This design was run with modified .lib files in place of the original ASAP7 PDK's. Gate delays, capacitances and power were changed (see the excerpt below), so these are not the results of the original ASAP7. The PDK's .lef, .gds and wire RC files are unchanged.

## config.mk

```make
export PLATFORM = asap7
export DESIGN_NAME = clock_seq_ctrl
export DESIGN_NICKNAME = d
export VERILOG_FILES = /design/src/rtl/clock_seq_ctrl.sv
export SDC_FILE = /design/constraint.sdc
export NUM_CORES = 1
export LEC_CHECK = 0
export ABC_AREA = 1
export ABC_CLOCK_PERIOD_IN_PS = 230
export BC_NLDM_LIB_FILES = /design/modified/asap7sc7p5t_AO_RVT_FF_nldm_211120.lib /design/modified/asap7sc7p5t_INVBUF_RVT_FF_nldm_220122.lib /design/modified/asap7sc7p5t_OA_RVT_FF_nldm_211120.lib /design/modified/asap7sc7p5t_SIMPLE_RVT_FF_nldm_211120.lib /design/modified/asap7sc7p5t_SEQ_RVT_FF_nldm_220123.lib
export BUFFER_PORTS_ARGS = -buffer_cell BUFx2_ASAP7_75t_R
export CORE_MARGIN = 2.5
export CORE_UTILIZATION = 50
export CORNER = BC
export DETAILED_ROUTE_END_ITERATION = 16
export PLACE_DENSITY_LB_ADDON = 0.12
export SLEW_MARGIN = 25
export SYNTH_ARGS = -nofsm -noshare
export SYNTH_HDL_FRONTEND = slang
export SYNTH_SLANG_ARGS = --single-unit
```

## constraint.sdc

```tcl
# times in ps, capacitances in fF
create_clock -name clk -period 230 [get_ports clk]
set_clock_uncertainty 20 [all_clocks]
set_input_delay 46 -clock clk [delete_from_list [all_inputs] [get_ports clk]]
set_output_delay 46 -clock clk [all_outputs]
set_load 1 [all_outputs]
```

## src/rtl/clock_seq_ctrl.sv

```systemverilog
// ============================================================================
// Module   : clock_seq_ctrl
// Brief    : HH:MM:SS digit-counter sequencer with time-set FSM and blinking.
// Revision : 1.0
// ============================================================================
`default_nettype none

module clock_seq_ctrl #(
    parameter int BLINK_DIV = 12_500_000
) (
    input  logic        clk,
    input  logic        clr,
    input  logic        tick,
    input  logic        btn_mode,
    input  logic        btn_inc,
    input  logic [23:0] digits,
    output logic [5:0]  cnt_en,
    output logic [5:0]  cnt_clr,
    output logic [1:0]  mode,
    output logic [5:0]  blank
);

    localparam int CNT_W = (BLINK_DIV > 1) ? $clog2(BLINK_DIV) : 1;
    localparam logic [CNT_W-1:0] c_cnt_last = CNT_W'(BLINK_DIV - 1);

    typedef enum logic [1:0] {
        ST_RUN     = 2'b00,
        ST_SET_HR  = 2'b01,
        ST_SET_MIN = 2'b10
    } state_t;

    state_t           state_q, state_d;
    logic [5:0]       cnt_en_q, cnt_en_d;
    logic [5:0]       cnt_clr_q, cnt_clr_d;
    logic [5:0]       blank_q, blank_d;
    logic [CNT_W-1:0] blink_cnt_q, blink_cnt_d;
    logic             phase_q, phase_d;
    logic             restart;

    logic [3:0] w_s0, w_s1, w_m0, w_m1, w_h0, w_h1;
    logic [1:0] w_sec_en, w_sec_clr, w_min_en, w_min_clr, w_hr_en, w_hr_clr;
    logic       w_sec_carry, w_min_carry, w_hr_wrap;

    assign {w_h1, w_h0, w_m1, w_m0, w_s1, w_s0} = digits;

    // Ones digit always steps; tens digit steps or clears when ones is at 9.
    assign w_sec_en    = {(w_s0 == 4'd9) && (w_s1 < 4'd5), 1'b1};
    assign w_sec_clr   = {(w_s0 == 4'd9) && (w_s1 >= 4'd5), 1'b0};
    assign w_min_en    = {(w_m0 == 4'd9) && (w_m1 < 4'd5), 1'b1};
    assign w_min_clr   = {(w_m0 == 4'd9) && (w_m1 >= 4'd5), 1'b0};
    assign w_sec_carry = (w_s0 == 4'd9) && (w_s1 >= 4'd5);
    assign w_min_carry = (w_m0 == 4'd9) && (w_m1 >= 4'd5);
    assign w_hr_wrap   = (w_h1 >= 4'd2) && (w_h0 >= 4'd3);
    assign w_hr_en     = w_hr_wrap ? 2'b00 : ((w_h0 == 4'd9) ? 2'b11 : 2'b01);
    assign w_hr_clr    = w_hr_wrap ? 2'b11 : 2'b00;

    always_comb begin
        state_d   = state_q;
        cnt_en_d  = '0;
        cnt_clr_d = '0;
        restart   = 1'b0;
        case (state_q)
            ST_RUN: begin
                if (tick) begin
                    cnt_en_d[1:0]  = w_sec_en;
                    cnt_clr_d[1:0] = w_sec_clr;
                    if (w_sec_carry) begin
                        cnt_en_d[3:2]  = w_min_en;
                        cnt_clr_d[3:2] = w_min_clr;
                        if (w_min_carry) begin
                            cnt_en_d[5:4]  = w_hr_en;
                            cnt_clr_d[5:4] = w_hr_clr;
                        end
                    end
                end
                if (btn_mode) begin
                    state_d = ST_SET_HR;
                    restart = 1'b1;
                end
            end
            ST_SET_HR: begin
                if (btn_mode) begin
                    state_d = ST_SET_MIN;
                    restart = 1'b1;
                end else if (btn_inc) begin
                    cnt_en_d[5:4]  = w_hr_en;
                    cnt_clr_d[5:4] = w_hr_clr;
                    restart        = 1'b1;
                end
            end
            ST_SET_MIN: begin
                if (btn_mode) begin
                    state_d        = ST_RUN;
                    cnt_clr_d[1:0] = 2'b11;
                    restart        = 1'b1;
                end else if (btn_inc) begin
                    cnt_en_d[3:2]  = w_min_en;
                    cnt_clr_d[3:2] = w_min_clr;
                    restart        = 1'b1;
                end
            end
            default: begin
                state_d = ST_RUN;
                restart = 1'b1;
            end
        endcase

        // Restarting the blink keeps the field visible while it is being stepped.
        blink_cnt_d = blink_cnt_q + CNT_W'(1);
        phase_d     = phase_q;
        if (restart) begin
            blink_cnt_d = '0;
            phase_d     = 1'b0;
        end else if (blink_cnt_q == c_cnt_last) begin
            blink_cnt_d = '0;
            phase_d     = ~phase_q;
        end

        blank_d = '0;
        if (state_d == ST_SET_HR) begin
            blank_d[5:4] = {2{phase_d}};
        end else if (state_d == ST_SET_MIN) begin
            blank_d[3:2] = {2{phase_d}};
        end
    end

    always_ff @(posedge clk) begin
        if (clr) begin
            state_q     <= ST_RUN;
            cnt_en_q    <= '0;
            cnt_clr_q   <= '0;
            blank_q     <= '0;
            blink_cnt_q <= '0;
            phase_q     <= 1'b0;
        end else begin
            state_q     <= state_d;
            cnt_en_q    <= cnt_en_d;
            cnt_clr_q   <= cnt_clr_d;
            blank_q     <= blank_d;
            blink_cnt_q <= blink_cnt_d;
            phase_q     <= phase_d;
        end
    end

    assign cnt_en  = cnt_en_q;
    assign cnt_clr = cnt_clr_q;
    assign blank   = blank_q;
    assign mode    = state_q;

endmodule

`default_nettype wire
```

## asap7_excerpts/config.mk

```make
# Some lines of asap7/config.mk
# The design's config.mk overrides what is set with ?=.
export DONT_USE_CELLS          = *x1p*_ASAP7* *xp*_ASAP7*
export DONT_USE_CELLS          += SDF* ICG*
export PLACE_DENSITY ?= 0.60
export MIN_ROUTING_LAYER       ?= M2
export MIN_CLK_ROUTING_LAYER   ?= M4
export MAX_ROUTING_LAYER       ?= M7
```

## asap7_excerpts/tech.lef

```lef
# Some lines of asap7/lef/asap7_tech_1x_201209.lef
LAYER M2
  TYPE ROUTING ;
  DIRECTION HORIZONTAL ;
  WIDTH 0.018 ;
  PITCH 0.045 0.036 ;
END M2
LAYER M3
  TYPE ROUTING ;
  DIRECTION VERTICAL ;
  PITCH 0.036 ;
  WIDTH 0.018 ;
END M3
LAYER M4
  TYPE ROUTING ;
  DIRECTION HORIZONTAL ;
  PITCH 0.048 ;
  WIDTH 0.024 ;
END M4
LAYER M5
  TYPE ROUTING ;
  DIRECTION VERTICAL ;
  PITCH 0.048 ;
  WIDTH 0.024 ;
END M5
LAYER M6
  TYPE ROUTING ;
  DIRECTION HORIZONTAL ;
  PITCH 0.064 ;
  WIDTH 0.032 ;
END M6
LAYER M7
  TYPE ROUTING ;
  DIRECTION VERTICAL ;
  PITCH 0.064 ;
  WIDTH 0.032 ;
  TYPE ROUTING ;
  DIRECTION VERTICAL ;
END M7
# Some lines of asap7/lef/asap7sc7p5t_28_R_1x_220121a.lef
SITE asap7sc7p5t
  CLASS CORE ;
  SIZE 0.054 BY 0.270 ;
END asap7sc7p5t
```

## asap7_excerpts/setRC.tcl

```tcl
# Some lines of asap7/setRC.tcl
# kohm/um and fF/um, for estimates until the routed wires are extracted.
set_layer_rc -layer M2 -resistance 4.62311E-02 -capacitance 1.84542E-01
set_layer_rc -layer M3 -resistance 3.63251E-02 -capacitance 1.53955E-01
set_layer_rc -layer M4 -resistance 2.03083E-02 -capacitance 1.89434E-01
set_layer_rc -layer M5 -resistance 1.93005E-02 -capacitance 1.71593E-01
set_layer_rc -layer M6 -resistance 1.18619E-02 -capacitance 1.76146E-01
set_layer_rc -layer M7 -resistance 1.25311E-02 -capacitance 1.47030E-01
set_wire_rc -signal -resistance 3.23151E-02 -capacitance 1.73323E-01
set_wire_rc -clock -resistance 5.13971E-02 -capacitance 1.44549E-01
```

## asap7_excerpts/modified/cells.lib

```liberty
/* modified .lib: these are not the original PDK's values */
/* Excerpt of the modified library that the flow read. It holds, for a selection of cell families,
   the type with the most total area after synthesis. It also covers part of the worst setup path
   after layout. Some of that path's arcs have their delay table, with only the index points near
   the path's slews and loads. Further tables are examples, with their first few index points only.
   Units and nominal conditions, the same in each file, are given once. Everything else is left out.
   */
/* /design/modified/asap7sc7p5t_AO_RVT_FF_nldm_211120.lib (modified) */
library (asap7sc7p5t_AO_RVT_FF_nldm_211120) {
  delay_model : table_lookup;
  capacitive_load_unit (1,ff);
  leakage_power_unit : "1pW";
  time_unit : "1ps";
  voltage_unit : "1V";
  nom_voltage : 0.77;
  lu_table_template (delay_template_7x7_x1) {
    variable_1 : input_net_transition;
    variable_2 : total_output_net_capacitance;
  }
  cell (AO21x1_ASAP7_75t_R) {
    area : 0.08748;
    leakage_power () {
      value : 65.6121;
    }
    pin (Y) {
      direction : output;
      function : "(A1 * A2) + (B)";
      timing () {
        related_pin : "A1";
        timing_sense : positive_unate;
        timing_type : combinational;
        cell_rise (delay_template_7x7_x1) {
          index_1 ("5, 10");
          index_2 ("0.72, 1.44");
          values ( \
            "12.7977, 15.1586", \
            "13.709, 16.0737" \
          );
        }
      }
    }
    pin (A1) {
      direction : input;
      capacitance : 0.700609;
      rise_capacitance : 0.700609;
      fall_capacitance : 0.691105;
    }
    pin (A2) {
      direction : input;
      capacitance : 0.716615;
      rise_capacitance : 0.716615;
      fall_capacitance : 0.716421;
    }
    pin (B) {
      direction : input;
      capacitance : 0.716943;
      rise_capacitance : 0.708304;
      fall_capacitance : 0.716943;
    }
  }
}
/* /design/modified/asap7sc7p5t_INVBUF_RVT_FF_nldm_220122.lib (modified) */
library (asap7sc7p5t_INVBUF_RVT_FF_nldm_211120) {
  lu_table_template (delay_template_7x7_x1) {
    variable_1 : input_net_transition;
    variable_2 : total_output_net_capacitance;
  }
  cell (BUFx2_ASAP7_75t_R) {
    area : 0.0729;
    leakage_power () {
      value : 85.239;
    }
    pin (Y) {
      direction : output;
      function : "A";
      timing () {
        related_pin : "A";
        timing_sense : positive_unate;
        timing_type : combinational;
        cell_rise (delay_template_7x7_x1) {
          index_1 ("5, 10, 20");
          index_2 ("1.44, 2.88, 5.76");
          values ( \
            "16.8112, 19.841, 25.2134", \
            "18.8313, 21.8533, 27.229", \
            "22.4111, 25.4143, 30.7764" \
          );
        }
      }
    }
    pin (A) {
      direction : input;
      capacitance : 0.530879;
      rise_capacitance : 0.530879;
      fall_capacitance : 0.53057;
    }
  }
  cell (INVx1_ASAP7_75t_R) {
    area : 0.04374;
    leakage_power () {
      value : 31.3116;
    }
    pin (Y) {
      direction : output;
      function : "!A";
      timing () {
        related_pin : "A";
        timing_sense : negative_unate;
        timing_type : combinational;
        cell_rise (delay_template_7x7_x1) {
          index_1 ("5, 10, 20");
          index_2 ("0.72, 1.44, 2.88");
          values ( \
            "5.71435, 7.88715, 12.1418", \
            "7.34051, 9.73738, 13.9729", \
            "9.64184, 12.8256, 17.8425" \
          );
        }
      }
    }
    pin (A) {
      direction : input;
      capacitance : 0.731576;
      rise_capacitance : 0.731535;
      fall_capacitance : 0.731576;
    }
  }
}
/* /design/modified/asap7sc7p5t_OA_RVT_FF_nldm_211120.lib (modified) */
library (asap7sc7p5t_OA_RVT_FF_nldm_211120) {
  lu_table_template (delay_template_7x7_x1) {
    variable_1 : input_net_transition;
    variable_2 : total_output_net_capacitance;
  }
  cell (OAI21x1_ASAP7_75t_R) {
    area : 0.11664;
    leakage_power () {
      value : 68.6809;
    }
    pin (Y) {
      direction : output;
      function : "(!A1 * !A2) + (!B)";
      timing () {
        related_pin : "A1";
        timing_sense : negative_unate;
        timing_type : combinational;
        cell_rise (delay_template_7x7_x1) {
          index_1 ("5, 10, 20");
          index_2 ("0.72, 1.44");
          values ( \
            "6.09928, 7.63203", \
            "7.30362, 8.81232", \
            "9.31352, 11.1796" \
          );
        }
      }
    }
    pin (A1) {
      direction : input;
      capacitance : 1.37552;
      rise_capacitance : 1.37552;
      fall_capacitance : 1.35966;
    }
    pin (A2) {
      direction : input;
      capacitance : 1.1976;
      rise_capacitance : 1.19615;
      fall_capacitance : 1.1976;
    }
    pin (B) {
      direction : input;
      capacitance : 1.53057;
      rise_capacitance : 1.52988;
      fall_capacitance : 1.53057;
    }
  }
}
/* /design/modified/asap7sc7p5t_SIMPLE_RVT_FF_nldm_211120.lib (modified) */
library (asap7sc7p5t_SIMPLE_RVT_FF_nldm_250407) {
  lu_table_template (delay_template_7x7) {
    variable_1 : input_net_transition;
    variable_2 : total_output_net_capacitance;
  }
  power_lut_template (power_template_7x7) {
    variable_1 : input_transition_time;
    variable_2 : total_output_net_capacitance;
  }
  cell (AND3x1_ASAP7_75t_R) {
    area : 0.08748;
    cell_leakage_power : 88.3408;
    leakage_power () {
      value : 88.3408;
    }
    pin (Y) {
      direction : output;
      function : "(A * B * C)";
      internal_power () {
        related_pin : "C";
        rise_power (power_template_7x7) {
          index_1 ("5, 10, 20");
          index_2 ("0.72, 1.44, 2.88");
          values ( \
            "0.554051, 0.569097, 0.587254", \
            "0.537714, 0.552598, 0.570811", \
            "0.522556, 0.532293, 0.548517" \
          );
        }
      }
    }
    pin (A) {
      direction : input;
      capacitance : 0.868918;
      rise_capacitance : 0.867721;
      fall_capacitance : 0.868918;
    }
    pin (B) {
      direction : input;
      capacitance : 0.814555;
      rise_capacitance : 0.814555;
      fall_capacitance : 0.799697;
    }
    pin (C) {
      direction : input;
      capacitance : 0.858405;
      rise_capacitance : 0.858405;
      fall_capacitance : 0.842526;
    }
  }
  cell (AND3x2_ASAP7_75t_R) {
    area : 0.10206;
    pin (Y) {
      direction : output;
      function : "(A * B * C)";
      timing () {
        related_pin : "C";
        timing_sense : positive_unate;
        timing_type : combinational;
        cell_rise (delay_template_7x7) {
          index_1 ("20, 40");
          index_2 ("1.44, 2.88, 5.76");
          values ( \
            "23.7475, 26.7935, 31.8411", \
            "25.8403, 28.9452, 34.0813" \
          );
        }
      }
    }
    pin (A) {
      direction : input;
      capacitance : 0.869988;
      rise_capacitance : 0.868842;
      fall_capacitance : 0.869988;
    }
    pin (B) {
      direction : input;
      capacitance : 0.814406;
      rise_capacitance : 0.814406;
      fall_capacitance : 0.799796;
    }
    pin (C) {
      direction : input;
      capacitance : 0.858539;
      rise_capacitance : 0.858539;
      fall_capacitance : 0.842789;
    }
  }
  cell (NAND2x1_ASAP7_75t_R) {
    area : 0.08748;
    cell_leakage_power : 92.0087;
    leakage_power () {
      value : 92.0087;
    }
    pin (Y) {
      direction : output;
      function : "(!A) + (!B)";
    }
    pin (A) {
      direction : input;
      capacitance : 1.14372;
      rise_capacitance : 1.14372;
      fall_capacitance : 1.10803;
    }
    pin (B) {
      direction : input;
      capacitance : 1.14538;
      rise_capacitance : 1.14368;
      fall_capacitance : 1.14538;
    }
  }
  cell (NAND2x2_ASAP7_75t_R) {
    area : 0.1458;
    pin (Y) {
      direction : output;
      function : "(!A) + (!B)";
      timing () {
        related_pin : "B";
        timing_sense : negative_unate;
        timing_type : combinational;
        cell_rise (delay_template_7x7) {
          index_1 ("40, 80");
          index_2 ("1.44, 2.88, 5.76");
          values ( \
            "18.3202, 23.2601, 31.2097", \
            "25.0328, 31.5497, 41.9876" \
          );
        }
      }
    }
    pin (A) {
      direction : input;
      capacitance : 2.22504;
      rise_capacitance : 2.22504;
      fall_capacitance : 2.15836;
    }
    pin (B) {
      direction : input;
      capacitance : 2.35507;
      rise_capacitance : 2.35103;
      fall_capacitance : 2.35507;
    }
  }
  cell (NOR2x1_ASAP7_75t_R) {
    area : 0.08748;
    cell_leakage_power : 42.2031;
    leakage_power () {
      value : 42.2031;
    }
    pin (Y) {
      direction : output;
      function : "(!A * !B)";
      timing () {
        related_pin : "A";
        timing_sense : negative_unate;
        timing_type : combinational;
        cell_rise (delay_template_7x7) {
          index_1 ("5, 10");
          index_2 ("0.72, 1.44");
          values ( \
            "9.40427, 12.0226", \
            "11.0935, 13.7954" \
          );
        }
      }
    }
    pin (A) {
      direction : input;
      capacitance : 1.01318;
      rise_capacitance : 0.979058;
      fall_capacitance : 1.01318;
    }
    pin (B) {
      direction : input;
      capacitance : 1.0269;
      rise_capacitance : 1.0269;
      fall_capacitance : 1.02507;
    }
  }
  cell (OR4x1_ASAP7_75t_R) {
    area : 0.10206;
    cell_leakage_power : 92.8745;
    leakage_power () {
      value : 92.8745;
    }
    pin (Y) {
      direction : output;
      function : "(A) + (B) + (C) + (D)";
      timing () {
        related_pin : "B";
        timing_sense : positive_unate;
        timing_type : combinational;
        cell_fall (delay_template_7x7) {
          index_1 ("20, 40");
          index_2 ("2.88, 5.76, 11.52, 23.04");
          values ( \
            "30.614, 37.6699, 50.2419, 74.2174", \
            "34.2031, 41.3545, 53.9496, 77.9409" \
          );
        }
      }
      timing () {
        related_pin : "C";
        timing_sense : positive_unate;
        timing_type : combinational;
        cell_fall (delay_template_7x7) {
          index_1 ("40, 80");
          index_2 ("5.76, 11.52");
          values ( \
            "41.2948, 53.8916", \
            "45.7825, 58.6218" \
          );
        }
      }
      internal_power () {
        related_pin : "D";
        rise_power (power_template_7x7) {
          index_1 ("5, 10, 20");
          index_2 ("0.72, 1.44");
          values ( \
            "0.449695, 0.464337", \
            "0.4458, 0.460683", \
            "0.440824, 0.451247" \
          );
        }
      }
    }
    pin (A) {
      direction : input;
      capacitance : 0.591237;
      rise_capacitance : 0.591237;
      fall_capacitance : 0.589842;
    }
    pin (B) {
      direction : input;
      capacitance : 0.552281;
      rise_capacitance : 0.54193;
      fall_capacitance : 0.552281;
    }
    pin (C) {
      direction : input;
      capacitance : 0.551101;
      rise_capacitance : 0.539699;
      fall_capacitance : 0.551101;
    }
    pin (D) {
      direction : input;
      capacitance : 0.567399;
      rise_capacitance : 0.555003;
      fall_capacitance : 0.567399;
    }
  }
  cell (TIELOx1_ASAP7_75t_R) {
    area : 0.04374;
    cell_leakage_power : 0.944717;
    leakage_power () {
      value : 0.944717;
    }
    pin (L) {
      direction : output;
      function : "0";
    }
  }
  cell (XOR2x2_ASAP7_75t_R) {
    area : 0.16038;
    cell_leakage_power : 132.485;
    leakage_power () {
      value : 132.485;
    }
    pin (Y) {
      direction : output;
      function : "(A * !B) + (!A * B)";
      timing () {
        related_pin : "A";
        timing_sense : non_unate;
        timing_type : combinational;
        cell_rise (delay_template_7x7) {
          index_1 ("5, 10");
          index_2 ("1.44, 2.88");
          values ( \
            "32.3898, 36.0148", \
            "34.4473, 38.0781" \
          );
        }
      }
    }
    pin (A) {
      direction : input;
      capacitance : 0.985868;
      rise_capacitance : 0.909532;
      fall_capacitance : 0.985868;
    }
    pin (B) {
      direction : input;
      capacitance : 1.07092;
      rise_capacitance : 1.07092;
      fall_capacitance : 1.06445;
    }
  }
}
/* /design/modified/asap7sc7p5t_SEQ_RVT_FF_nldm_220123.lib (modified) */
library (asap7sc7p5t_SEQ_RVT_FF_nldm_220123) {
  lu_table_template (delay_template_7x7) {
    variable_1 : input_net_transition;
    variable_2 : total_output_net_capacitance;
  }
  power_lut_template (passive_power_template_7x1) {
    variable_1 : input_transition_time;
  }
  cell (DFFHQNx1_ASAP7_75t_R) {
    area : 0.2916;
    leakage_power () {
      value : 97.9537;
    }
    pin (QN) {
      direction : output;
      function : "IQN";
      timing () {
        related_pin : "CLK";
        timing_sense : non_unate;
        timing_type : rising_edge;
        cell_fall (delay_template_7x7) {
          index_1 ("20, 40, 80");
          index_2 ("2.88, 5.76, 11.52");
          values ( \
            "54.9659, 65.6002, 83.352", \
            "59.6698, 70.3038, 88.0432", \
            "65.8746, 76.5181, 94.238" \
          );
        }
      }
    }
    pin (CLK) {
      direction : input;
      capacitance : 0.53767;
      rise_capacitance : 0.532972;
      fall_capacitance : 0.53767;
      internal_power () {
        when : "(!D * !QN)";
        fall_power (passive_power_template_7x1) {
          index_1 ("5, 10");
          values ( \
            "1.37958, 1.36845" \
          );
        }
      }
    }
    pin (D) {
      direction : input;
      capacitance : 0.639991;
      rise_capacitance : 0.639991;
      fall_capacitance : 0.637834;
    }
    ff (IQN,IQNN) {
      clocked_on : "CLK";
      next_state : "!D";
    }
  }
}
```

Results with the modified .lib:
* After elaboration in Yosys (flattened, before gate mapping)
Cells that the tools add are included.
** Word-level totals
- Output and inout port bits :: 20
- Word-level logic and storage cells :: 74
- Register bits after elaboration :: 43
** Cells by class
- Add/sub/neg operators :: 1
- Equal/unequal tests :: 8
- $lt $le $gt $ge :: 6
- Reductions and logical operators :: 12
- Multiplexer cells :: 32
- Bitwise operators :: 5
** Operators by type and width (number)
- 2-bit 2-to-1 mux :: 17
- 24-bit by 1-bit adder with 24-bit output (second input constant) :: 1
- 24-bit equality test (second input constant) :: 1
- 4-bit equality test (second input constant) :: 3
- 6-bit 2-to-1 mux :: 2
- 2-bit case mux with 2 select lines :: 3
- 3-bit OR reduction :: 3
- 4-bit by 2-bit >= comparator with 1-bit output (second input constant) :: 2
- 4-bit by 3-bit >= comparator with 1-bit output (second input constant) :: 2
- 4-bit by 3-bit less-than comparator with 1-bit output (second input constant) :: 2
- 4-bit 2-to-1 mux :: 2
- 4-bit case mux with 2 select lines :: 1
- 2-bit case mux with 3 select lines :: 1
- 2-bit OR reduction :: 3
- 1-bit logical AND :: 5
- 1-bit 2-to-1 mux :: 5
- 1-bit inverter :: 5
- 2-bit by 1-bit equality test with 1-bit output (second input constant) :: 2
- 2-bit equality test (second input constant) :: 2
- 2-bit logical NOT :: 1
- 1-bit case mux with 2 select lines :: 1

* Longest topological paths before layout
- Depth in word-level cells :: 7
- Mapped depth :: 8
- Gate-level depth less buffers :: 7

* Worst setup path before layout
Ideal clock, no wire load.
- Kind :: register to register
- Start :: reg blink_cnt_q[0]
- End :: reg blink_cnt_q[17]
- Path slack :: 5.9 ps
- Stages on the path, launching flop included :: 8
- Data arrival time :: 185.8 ps
- Period minus slack after synthesis :: 224.1 ps
- Data required time :: 191.7 ps
- Buffers on the path :: 2
- Path through :: DFFHQNx1 > OR2x2 > OR3x1 > BUFx6f > OR4x1 > BUFx6f > NAND2x2 > AND3x2
** Between the ends
- Word-level cells in the longest chain between the ends :: 2
** RTL lines
- start: declaration :: RTL line 36 : logic [CNT_W-1:0] blink_cnt_q, blink_cnt_d;
- start signal: assignment :: RTL line 140 : blink_cnt_q <= blink_cnt_d;
- branches (longest 2 deep; another with 24-bit by 1-bit adder with 24-bit output)
Parallel ways; which one is timed is not known.
A chain may end at the register's enable or synchronous reset.

* Worst setup path in the final report
- Start :: reg blink_cnt_q[8]
- End :: reg blink_cnt_q[17]
The elaborated chain is that of the path after synthesis.

* Use of the excerpt's cells after synthesis
** Instances and area
- DFFHQNx1 :: number 39, area of all instances 11.372 um^2
- AND3x1 :: number 26, area of all instances 2.274 um^2
- OR4x1 :: number 21, area of all instances 2.143 um^2
- NAND2x1 :: number 24, area of all instances 2.100 um^2
- OAI21x1 :: number 13, area of all instances 1.516 um^2
- INVx1 :: number 34, area of all instances 1.487 um^2
- NOR2x1 :: number 16, area of all instances 1.400 um^2
- BUFx2 :: number 7, area of all instances 0.510 um^2
- AO21x1 :: number 4, area of all instances 0.350 um^2
- XOR2x2 :: number 1, area of all instances 0.160 um^2
- NAND2x2 :: number 1, area of all instances 0.146 um^2
- AND3x2 :: number 1, area of all instances 0.102 um^2
- TIELOx1 :: number 1, area of all instances 0.044 um^2
- types not in the excerpt (17) :: number 58, area of all instances 6.022 um^2
- all cells :: number 246, area of all instances 29.627 um^2

* Worst setup path after layout, arc by arc
Extracted parasitics: loads include the wires, and delays are computed at the effective capacitance, not at the whole load.
** Start of the path
- Kind :: register to register
- Launch clock arrival :: 50.4 ps
** Arcs
- DFFHQNx1 :: timing arc CLK->QN, edge in and out rise->fall, input wire delay 0.0 ps, input transition 32.7 ps, load 4.97 fF, cell delay 65.4 ps
- OR4x1 :: timing arc C->Y, edge in and out fall->fall, input wire delay 0.5 ps, input transition 43.7 ps, load 6.01 fF, cell delay 41.6 ps
- OR4x1 :: timing arc B->Y, edge in and out fall->fall, input wire delay 1.5 ps, input transition 34.2 ps, load 7.93 fF, cell delay 44.4 ps
- NAND2x2 :: timing arc B->Y, edge in and out fall->rise, input wire delay 0.6 ps, input transition 42.5 ps, load 0.91 fF, cell delay 16.9 ps
- AND3x2 :: timing arc C->Y, edge in and out rise->rise, input wire delay 0.1 ps, input transition 23.4 ps, load 0.70 fF, cell delay 22.5 ps
** At the end point
- Data arrival time :: 243.9 ps
- Data required time :: 251.7 ps
- Path slack :: 7.8 ps

Results with the modified .lib:
==> run summary <==
I/O pin count: 49
Seq/Total Area, Yosys: 0.384
Peak supply drop: 3.93 mV
Clock tree root buffer cell: BUFx2
Hold WC Path Type: in -> reg
Global route total overflow: 0
GRT Util Overall: 0.0445
Core Box Area: 55.5 um^2
Area delta synth->final: 22.3%
Total Nets Final: 342
I/O Buffers: 44
CP startpoint kind: register
Die height: 12.7 um
Routed WL: 594 um
Switching Share: 0.161
Residual DRC: 0
Starting DRT DRC Count: 68
Clk slew on worst S/H paths: 33 ps
Syn avg cell area: 0.120 um^2
CTS buffer count: 5
Routed length on M3: 269 um
Power Internal: 566 uW
Syn. warnings: 1
Setup Crit Path Kind: reg -> reg
Post-synthesis cell count: 246
Minimum clock period: 222 ps
Share of cells above drive strength 1: 0.378
Via Count: 2202
Rows: 27
CP max FO: 8
Slew @ Worst Pin: 60.0 ps
Ys flop type: DFFHQNx1
# setup viols final: 0
Hold Vio Cnt, Final: 0
Yosys top cell by area: DFFHQNx1
Max Clk Rate: 4500 MHz
Post-synthesis register bit count: 39
Part of the power in the clock network: 0.185
Drt first pass iters: 2
Ant diodes: 0
Max Slew Vio Count: 0
Number of cells in the finished layout apart from fillers: 366
Combinational power share: 0.091
TNS Setup: 0 ps
Number of global-route vias before repair: 2087
NetSw: 109 uW
Asr flop ratio synth: 0
Inst Count DP: 357
CP endpoint kind: register
DIE AREA: 161 um^2
Effective utilization at floorplan: 0.534
GPL Wtd Cong: 0.531
Post-synth top cells: DFFHQNx1 (39), INVx1 (34), AND3x1 (26)
CTS sink count: 39
Die X-Extent: 12.7 um
LEAKAGE: 22.6 nW
CTS Buffer Depth: 2
Global-route wire length before repair: 939 um
Antenna Nets Post-Route: 0
RSZ-0062 raised after global routing: false
Wire length on M2: 219 um
Worst rel slew slack: 0.812
Status: complete, no violations
Synth cell types: 30
Seq pwr share: 0.724
Max-cap violations: 0
Largest net degree at the start of global routing: 13
Final HPWL DP: 499 um
Share of Yosys cell area claimed by the top area cell type: 0.384
Largest cells by area after synthesis: DFFHQNx1 (38%), AND3x1 (7.7%), OR4x1 (7.2%), NAND2x1 (7.1%), OAI21x1 (5.1%)
Final Power: 675 uW
CTS tree: built
Post-DR vias/cell: 6.02
Area of the mapped netlist: 29.6 um^2
Top-count cell post-synth: DFFHQNx1
M4 WL post-DR: 54 um
Power per cell area: 18600 mW/mm^2
Avg WL per Cell: 1.62 um
H-tree levels: 2
CP required: 252 ps
Worst EP arrival: 244 ps
R2R Setup Slk: 8 ps
Worst-Skew Late Latency: 51 ps
Final Cycle Share: 0.966
[through the flow]
step | setup WS (ps) | util | hold WS, ps | cell area [um^2]
after floorplan | 5.93 | - | 27.2 | 29.7
after global placement | 3.35 | 0.640 | 33.4 | 35.5
after detailed placement | 1.74 | 0.640 | 34.8 | 35.5
after CTS | 2.08 | 0.652 | 1.26 | 36.2
after global routing | 0.918 | 0.653 | 0.710 | 36.2
final | 7.81 | 0.653 | 2.42 | 36.2
[layer usage]
metal | vias up | global-route usage | part of all wire
M1 | 932 | - | -
M2 | 1123 | 0.0856 | 0.37
M3 | 112 | 0.0837 | 0.45
M4 | 35 | 0.0224 | 0.091
M5 | 0 | 0.0265 | 0.086
M6 | 0 | 0 | 0
M7 | - | 0 | 0
[state kept, by name (all words and copies together), names as in the netlist]
register / count
cnt_clr: 4
mode: 2
phase_q: 1
blink_cnt_q: 24
blank: 2
cnt_en: 6
[cell type report]
class,instances,area (um^2)
Inverter,38,1.75
Tie cell,3,0.131
Clock buffer,6,0.467
Fill cell,318,19.3
Sequential cell,39,11.4
Timing Repair Buffer,72,5.73
Multi-Input combinational cell,154,15.2
Tap cell,54,1.57
[logic make-up after synthesis]
logic type	Yosys count	synth area share
other	1	0.00148
buffers and inverters	52	0.102
AO/OA/AOI/OAI	28	0.104
flip-flops	39	0.384
XOR/XNOR	1	0.00541
AND/OR/NAND/NOR	125	0.404
[cell usage in the layout, fill, tap and decap left out, drive strengths merged]
| cell type | Yosys | routed |
|---|---|---|
| INV | 38 | 38 |
| OR2 | 14 | 14 |
| AND2 | 6 | 6 |
| OA21 | 7 | 7 |
| AO21 | 4 | 4 |
| AND4 | 2 | 2 |
| NAND3 | 1 | 1 |
| XOR2 | 1 | 1 |
| NOR3 | 3 | 3 |
| OAI21 | 13 | 13 |
| AND3 | 27 | 27 |
| OAI22 | 1 | 1 |
| OA211 | 1 | 1 |
| OR3 | 3 | 3 |
| OR4 | 21 | 21 |
| OR5 | 3 | 3 |
| AOI21 | 2 | 2 |
| NOR2 | 20 | 20 |
| NAND2 | 25 | 25 |
| DFFHQN | 39 | 39 |
| BUF | 14 | 78 |
| TIELO | 1 | 3 |
[path summary, 6_finish.rpt]
kind	startpoint	end	cells past startpoint
worst max register to register	blink_cnt_q[8]	blink_cnt_q[17]	4
worst max-delay path	blink_cnt_q[8]	blink_cnt_q[17]	4
worst min register to register	blink_cnt_q[21]	blink_cnt_q[21]	2
worst min-delay path	digits[15]	cnt_en[3]	3
[critical path, cell delays in order, from the launching register on]
cell and delay (ps):
DFFHQNx1 65, OR4x1 42, OR4x1 44, NAND2x2 17, AND3x2 23
[power by group through the flow]
stage	sequential, mW	clock [mW]	combinational [mW]
2_1_floorplan	0.508	0	0.0373
3_3_place_gp	0.507	0	0.0602
3_5_place_dp	0.507	0	0.0607
4_1_cts	0.488	0.126	0.0619
5_1_grt	0.489	0.133	0.0641
6_report	0.488	0.125	0.0616
[repair_timing]
action / CTS / global route
setup endpoints to repair: 1 / 2
gates resized for setup: 0 / 1
endpoints found under the hold margin: 2 / 0
setup buffers: 1 / 0
hold buffers: 3 / 0
(Power assumes the default switching activity.)
